**src/rtl/debounce_pkg.sv**
```systemverilog
// -----------------------------------------------------------------------------
// debounce_pkg
// Shared constants and helpers for the button conditioner (debounce_multi).
//   cnt_width()          : counter width for a terminal value, never below 1 bit
//   DEF_*_CYCLES         : reference timings for a 100 MHz board clock
// -----------------------------------------------------------------------------
package debounce_pkg;

   localparam int CLK_HZ            = 100_000_000;
   localparam int DEF_STABLE_CYCLES = CLK_HZ / 100;   // 10 ms
   localparam int DEF_LONG_CYCLES   = CLK_HZ / 2;     // 0.5 s
   localparam int DEF_REPEAT_CYCLES = CLK_HZ / 10;    // 0.1 s

   // $clog2 of 0 or 1 gives a zero-width counter; clamp to 2 first.
   function automatic int cnt_width(input int v);
      return $clog2((v < 2) ? 2 : v);
   endfunction

endpackage

```
**src/rtl/debounce_chan.sv**
```systemverilog
// -----------------------------------------------------------------------------
// debounce_chan
// One button channel: 2-flop synchroniser, stability counter, debounced level,
// press/release strobes, hold counter with long-press strobe, and (when
// DEBOUNCE_AUTO_REPEAT_EN is defined) an auto-repeat counter re-pulsing bas.
//
// Ports
//   clk       : system clock
//   reset     : synchronous, active-high reset
//   raw       : asynchronous input, 1 = pressed (polarity already applied)
//   temiz     : debounced level
//   bas       : one-cycle pulse on debounced 0->1 (and on auto-repeat)
//   birak     : one-cycle pulse on debounced 1->0
//   uzun_bas  : one-cycle pulse when the hold time reaches LONG_CYCLES
// -----------------------------------------------------------------------------
module debounce_chan
   import debounce_pkg::*;
#(
   parameter int STABLE_CYCLES = 50000,
   parameter int LONG_CYCLES   = 50000000,
   parameter int REPEAT_CYCLES = 10000000
) (
   input  logic clk,
   input  logic reset,
   input  logic raw,
   output logic temiz,
   output logic bas,
   output logic birak,
   output logic uzun_bas
);

   localparam int SW = cnt_width(STABLE_CYCLES);
   // Hold counter must represent LONG_CYCLES itself: that is its parked value.
   localparam int HW = cnt_width(LONG_CYCLES + 1);

   localparam logic [SW-1:0] STABLE_LAST = SW'(STABLE_CYCLES - 1);
   localparam logic [HW-1:0] HOLD_LAST   = HW'(LONG_CYCLES - 1);
   localparam logic [HW-1:0] HOLD_SAT    = HW'(LONG_CYCLES);

   if (STABLE_CYCLES < 1) begin : g_bad_stable
      $error("debounce_chan: STABLE_CYCLES must be >= 1");
   end
   if (LONG_CYCLES < 1) begin : g_bad_long
      $error("debounce_chan: LONG_CYCLES must be >= 1");
   end
   if (REPEAT_CYCLES < 1) begin : g_bad_repeat
      $error("debounce_chan: REPEAT_CYCLES must be >= 1");
   end

   logic          sync0;
   logic          sync1;
   logic          cand;
   logic [SW-1:0] cnt;
   logic [HW-1:0] hold;
   logic          stab_done;
   logic          rise;
   logic          fall;
   logic          rep_fire;

   always_comb begin
      stab_done = (sync1 == cand) && (cnt == STABLE_LAST) && (temiz != cand);
      rise      = stab_done && cand;
      fall      = stab_done && !cand;
   end

`ifdef DEBOUNCE_AUTO_REPEAT_EN
   localparam int RW = cnt_width(REPEAT_CYCLES);
   localparam logic [RW-1:0] REP_LAST = RW'(REPEAT_CYCLES - 1);

   logic [RW-1:0] rep;
   logic          rep_run;

   // Repeat runs only once the hold counter has parked after uzun_bas.
   always_comb begin
      rep_run  = temiz && !fall && (hold == HOLD_SAT);
      rep_fire = rep_run && (rep == REP_LAST);
   end

   always_ff @(posedge clk) begin
      if (reset || !rep_run || rep == REP_LAST) begin
         rep <= '0;
      end else begin
         rep <= rep + 1'b1;
      end
   end
`else
   assign rep_fire = 1'b0;
`endif

   always_ff @(posedge clk) begin
      if (reset) begin
         sync0    <= 1'b0;
         sync1    <= 1'b0;
         cand     <= 1'b0;
         cnt      <= '0;
         hold     <= '0;
         temiz    <= 1'b0;
         bas      <= 1'b0;
         birak    <= 1'b0;
         uzun_bas <= 1'b0;
      end else begin
         sync0 <= raw;
         sync1 <= sync0;

         if (sync1 != cand) begin
            cand <= sync1;
            cnt  <= '0;
         end else if (cnt < STABLE_LAST) begin
            cnt <= cnt + 1'b1;
         end

         if (stab_done) begin
            temiz <= cand;
         end

         if (!temiz) begin
            hold <= '0;
         end else if (hold < HOLD_SAT) begin
            hold <= hold + 1'b1;
         end

         bas   <= rise || rep_fire;
         birak <= fall;
         // A release landing on the threshold edge suppresses the long strobe.
         uzun_bas <= temiz && (hold == HOLD_LAST) && !fall;
      end
   end

endmodule

```
**src/rtl/debounce_multi.sv**
```systemverilog
// -----------------------------------------------------------------------------
// debounce_multi
// N-channel button conditioner. Each channel is an independent debounce_chan;
// ACTIVE_LOW inverts the raw inputs ahead of the synchronisers so everything
// downstream sees 1 = pressed.
// Optional build macro: DEBOUNCE_AUTO_REPEAT_EN (auto-repeat bas after a long
// press, period REPEAT_CYCLES).
//
// Ports
//   clk           : system clock
//   reset         : synchronous, active-high reset
//   buton         : [N_BTN] raw asynchronous mechanical inputs
//   temiz_sinyal  : [N_BTN] debounced level, 1 = pressed
//   bas           : [N_BTN] press strobe
//   birak         : [N_BTN] release strobe
//   uzun_bas      : [N_BTN] long-press strobe
// -----------------------------------------------------------------------------
module debounce_multi
   import debounce_pkg::*;
#(
   parameter int N_BTN         = 4,
   parameter int STABLE_CYCLES = 50000,
   parameter int LONG_CYCLES   = 50000000,
   parameter int REPEAT_CYCLES = 10000000,
   parameter bit ACTIVE_LOW    = 1'b0
) (
   input  logic             clk,
   input  logic             reset,
   input  logic [N_BTN-1:0] buton,
   output logic [N_BTN-1:0] temiz_sinyal,
   output logic [N_BTN-1:0] bas,
   output logic [N_BTN-1:0] birak,
   output logic [N_BTN-1:0] uzun_bas
);

   logic [N_BTN-1:0] raw;

   assign raw = ACTIVE_LOW ? ~buton : buton;

   for (genvar i = 0; i < N_BTN; i++) begin : g_chan
      debounce_chan #(
         .STABLE_CYCLES (STABLE_CYCLES),
         .LONG_CYCLES   (LONG_CYCLES),
         .REPEAT_CYCLES (REPEAT_CYCLES)
      ) u_chan (
         .clk      (clk),
         .reset    (reset),
         .raw      (raw[i]),
         .temiz    (temiz_sinyal[i]),
         .bas      (bas[i]),
         .birak    (birak[i]),
         .uzun_bas (uzun_bas[i])
      );
   end

endmodule

```
**config.mk**
```make
export PLATFORM = asap7
export DESIGN_NAME = debounce_multi
export DESIGN_NICKNAME = d
export VERILOG_FILES = /design/src/rtl/debounce_pkg.sv /design/src/rtl/debounce_chan.sv /design/src/rtl/debounce_multi.sv
export SDC_FILE = /design/constraint.sdc
export NUM_CORES = 1
export LEC_CHECK = 0
export ABC_AREA = 0
export BUFFER_PORTS_ARGS = -buffer_cell BUFx2_ASAP7_75t_R
export CELL_PAD_IN_SITES_DETAIL_PLACEMENT = 0
export CELL_PAD_IN_SITES_GLOBAL_PLACEMENT = 1
export CORE_ASPECT_RATIO = 1.2
export CORE_MARGIN = 1.5
export CORE_UTILIZATION = 32
export CORNER = BC
export CTS_BUF_LIST = BUFx16f_ASAP7_75t_R
export CTS_CLUSTER_DIAMETER = 8
export CTS_CLUSTER_SIZE = 40
export DETAILED_ROUTE_END_ITERATION = 8
export PLACE_DENSITY = 0.68
export SLEW_MARGIN = 20
export SYNTH_ARGS = -nofsm -noshare
export SYNTH_HDL_FRONTEND = slang
export SYNTH_SLANG_ARGS = --single-unit
```
**constraint.sdc**
```tcl
# times in ps, capacitances in fF
create_clock -name clk -period 540 [get_ports clk]
set_clock_uncertainty 10 [all_clocks]
set_input_delay 27 -clock clk [delete_from_list [all_inputs] [get_ports clk]]
set_output_delay 27 -clock clk [all_outputs]
set_load 1 [all_outputs]
```
==> key figures <==
Status
  – Status: finished clean

Power and ir drop
  – Sequential Power Share: 47.8%
  – VDD IR max: 0.003311 V
  – Switching share of power: 21.59%
  – NetSw: 251.6 uW
  – Static leakage: 97.49 nW
  – Internal power: 913.8 uW
  – Clk pwr share: 50.0%
  – Pwr dens: 7601 nW/um^2
  – Gate power share: 2.2%

Clock tree
  – Max Buffers Root-to-Sink: 2
  – Clock slew at reported path FFs: 11 ps
  – H-tree depth: 4
  – Clock Latency Late Sink: 51 ps
  – Cts bufs inserted: 17
  – Clk sinks: 196
  – CTS root buf: BUFx16f
  – CTS tree: done
  – Hold buffer count at cts: 13
  – Post-cts gate resize count: 0
  – Post-CTS setup buffers: 0

Setup path
  – Setup crit start kind: flop
  – Worst endpoint required time: 576 ps
  – Top delay family on crit path: compound AO/OA/AOI/OAI gates
  – Slowest-stage cell, CP: AO32x1
  – Crit path buffers/inverters: 2
  – CP max FO: 33
  – Worst EP arrival: 338 ps
  – WS Path Type: reg2reg
  – CP Cell Sequence: INVx1, AND5x1, AO32x1, BUFx3, OAI21x1, OA211x2
  – Largest stage delay on the critical path: 104 ps
  – CP Capture Type: flop

Drt
  – M2 WL: 1055 um
  – Final wirelength: 2402 um
  – 1st-pass router iterations: 2
  – Initial DRC Count: 215
  – Via count: 9342
  – Routed Antenna Nets: 0
  – Detail Route M4 WL: 105 um
  – Average wire per standard cell: 1.926 um
  – Vias/cell: 7.492
  – Routed M3 length: 1201 um
  – DRC: 0

STA
  – Final worst path period need: 302.0 ps
  – Setup violators final: 0
  – Max-slew violation count: 0
  – Fmax: 3311 MHz
  – Fin crit share: 55.93%
  – Fin Setup TNS: 0 ps
  – Actual slew at the worst max-slew pin: 213.3 ps
  – Hold Vio Cnt, Final: 0
  – RSZ-0062 raised after global routing: no
  – Rel. slew slack: 33.34%

Global route
  – GRT Residual Overflow: 0
  – First-pass GRT wire length: 4015 um
  – GRT Overall Usage: 5.024%
  – Vias in the first global route: 8748
  – Largest net degree at the start of global routing: 34

Die
  – Core Area: 442.4 sq um
  – Die Y: 26.20 um
  – Die W: 22.33 um
  – Die Area: 585.1 sq um
  – Initial Util: 32.44%
  – # rows: 85
  – I/O Pins: 22

Yosys
  – Post-synth top area share: 39.82%
  – Ys flop type: DFFHQNx1
  – Synthesized instance count: 1081
  – Mapped Area: 143.5 sq um
  – Synthesis Warnings: 1
  – Avg Inst Size Synth: 0.1328 sq um
  – Library cells used by synthesis: 38
  – Async SR Flop Fraction: 0%
  – Yosys reg bits: 196
  – Cell accounting for the most synthesized area: DFFHQNx1
  – Area contributors post-synth: DFFHQNx1, OAI21x1, OA211x2
  – Seq/Total Area, Yosys: 39.82%
  – Post-synth net total: 1087

Layout
  – Final nets: 1071
  – Layout area overhead: 6.836%
  – Share of layout cells above drive strength 1: 28.04%
  – ANT cells: 0
  – Design area: 153.3 sq um
  – Finished Layout Cells: 1247

Hold path
  – HP Class: in2reg

Placement
  – DP Wirelength: 1629 um
  – GP Congestion: 0.5423
  – Placed insts: 1203
  – Port Buf Inserts: 21
  – Placement Cell Area: 144.7 sq um

Job
  – Max-cap violations: 0
[final cells by class]
type	instances	area (sq um)
fill	2018	289.1
multi-input combinational	726	77.04
sequential	196	57.15
clock buffer	20	6.415
tap	170	4.957
inverter	88	3.849
timing repair buffer	36	2.654
clock inverter	11	1.268
[worst paths after layout]
path / from / to / slack (ps) / cells past startpoint
worst max register to register: g_chan[1].u_chan.hold[17] / g_chan[1].u_chan.hold[16] / 238 / 6
worst max-delay path: g_chan[1].u_chan.hold[17] / g_chan[1].u_chan.hold[16] / 238 / 6
worst min register to register: g_chan[1].u_chan.sync0 / g_chan[1].u_chan.sync1 / 23 / 1
worst min-delay path: buton[0] / g_chan[0].u_chan.sync0 / 14 / 5
[cells in the final DEF (no fill, tap or decap), types with 15 or more instances in the layout]
master / Yosys / routed
AND2x2: 47 / 47
AND3x1: 53 / 53
AND4x1: 18 / 18
AO21x1: 32 / 32
AOI21x1: 26 / 26
BUFx16f: 0 / 20
BUFx2: 58 / 34
DFFHQNx1: 196 / 196
INVx1: 88 / 90
NAND2x1: 21 / 21
NOR2x1: 58 / 58
OA211x2: 81 / 81
OA21x2: 21 / 21
OAI21x1: 87 / 87
OR2x2: 50 / 50
OR3x1: 65 / 65
OR4x1: 55 / 55
OR5x1: 28 / 28
XNOR2x2: 15 / 15
[power by group through the flow]
stage	registers [mW]	clock network [mW]	logic, mW
floorplan	0.574	0	0.0213
global route	0.557	0.609	0.0267
global placement	0.574	0	0.0234
finish	0.558	0.583	0.0252
CTS	0.558	0.594	0.0254
detailed placement	0.574	0	0.0234
[stage by stage]
| stage | util [%] | setup WS (ps) | hold slack, ps | power, mW |
|---|---|---|---|---|
| after CTS | 34.66 | 237.6 | 2.107 | 1.177 |
| final | 34.66 | 238.0 | 13.79 | 1.166 |
| after detailed placement | 32.71 | 234.9 | 23.25 | 0.5976 |
| after global routing | 34.66 | 228.4 | 9.189 | 1.193 |
| after floorplan | - | 311.1 | 19.15 | 0.5951 |
| after global placement | 32.71 | 234.7 | 22.91 | 0.5977 |
[worst reg2reg max path: stages, from the launching register on]
cell      delay, ps
DFFHQNx1         56
INVx1            12
AND5x1           29
AO32x1          104
BUFx3            46
OAI21x1          12
OA211x2          27
[synthesized netlist by cell type (26+ instances only)]
master / count
AND3x1: 53
OA211x2: 81
OR3x1: 65
OR4x1: 55
OR2x2: 50
NOR2x1: 58
AO21x1: 32
AND2x2: 47
AOI21x1: 26
BUFx2: 58
DFFHQNx1: 196
OAI21x1: 87
OR5x1: 28
INVx1: 88
[kinds of logic after synthesis]
logic type,after synthesis,share of synthesized area [%]
buffers and inverters,159,6.501
AOI/OAI and AO/OA,275,22.48
and+or+nand+nor,424,28.18
DFF,196,39.82
xor gates and xnor gates,27,3.017
[registers in the layout (all words and copies together), names as in the netlist]
register	cells
g_chan.u_chan.hold	104
g_chan.u_chan.cnt	64
g_chan.u_chan.bas	4
g_chan.u_chan.birak	4
g_chan.u_chan.cand	4
g_chan.u_chan.sync0	4
g_chan.u_chan.sync1	4
g_chan.u_chan.temiz	4
g_chan.u_chan.uzun_bas	4
[per-layer routing]
| layer | vias up | share of wire (%) | GRT usage, % |
|---|---|---|---|
| M3 | 216 | 50 | 10.35 |
| M2 | 5240 | 44 | 11.32 |
| M7 | - | 0 | 0 |
| M5 | 0 | 1.7 | 1.391 |
| M1 | 3853 | - | - |
| M6 | 0 | 0 | 0 |
| M4 | 33 | 4.4 | 1.294 |
Note: power is estimated with default switching activity, not from simulation.
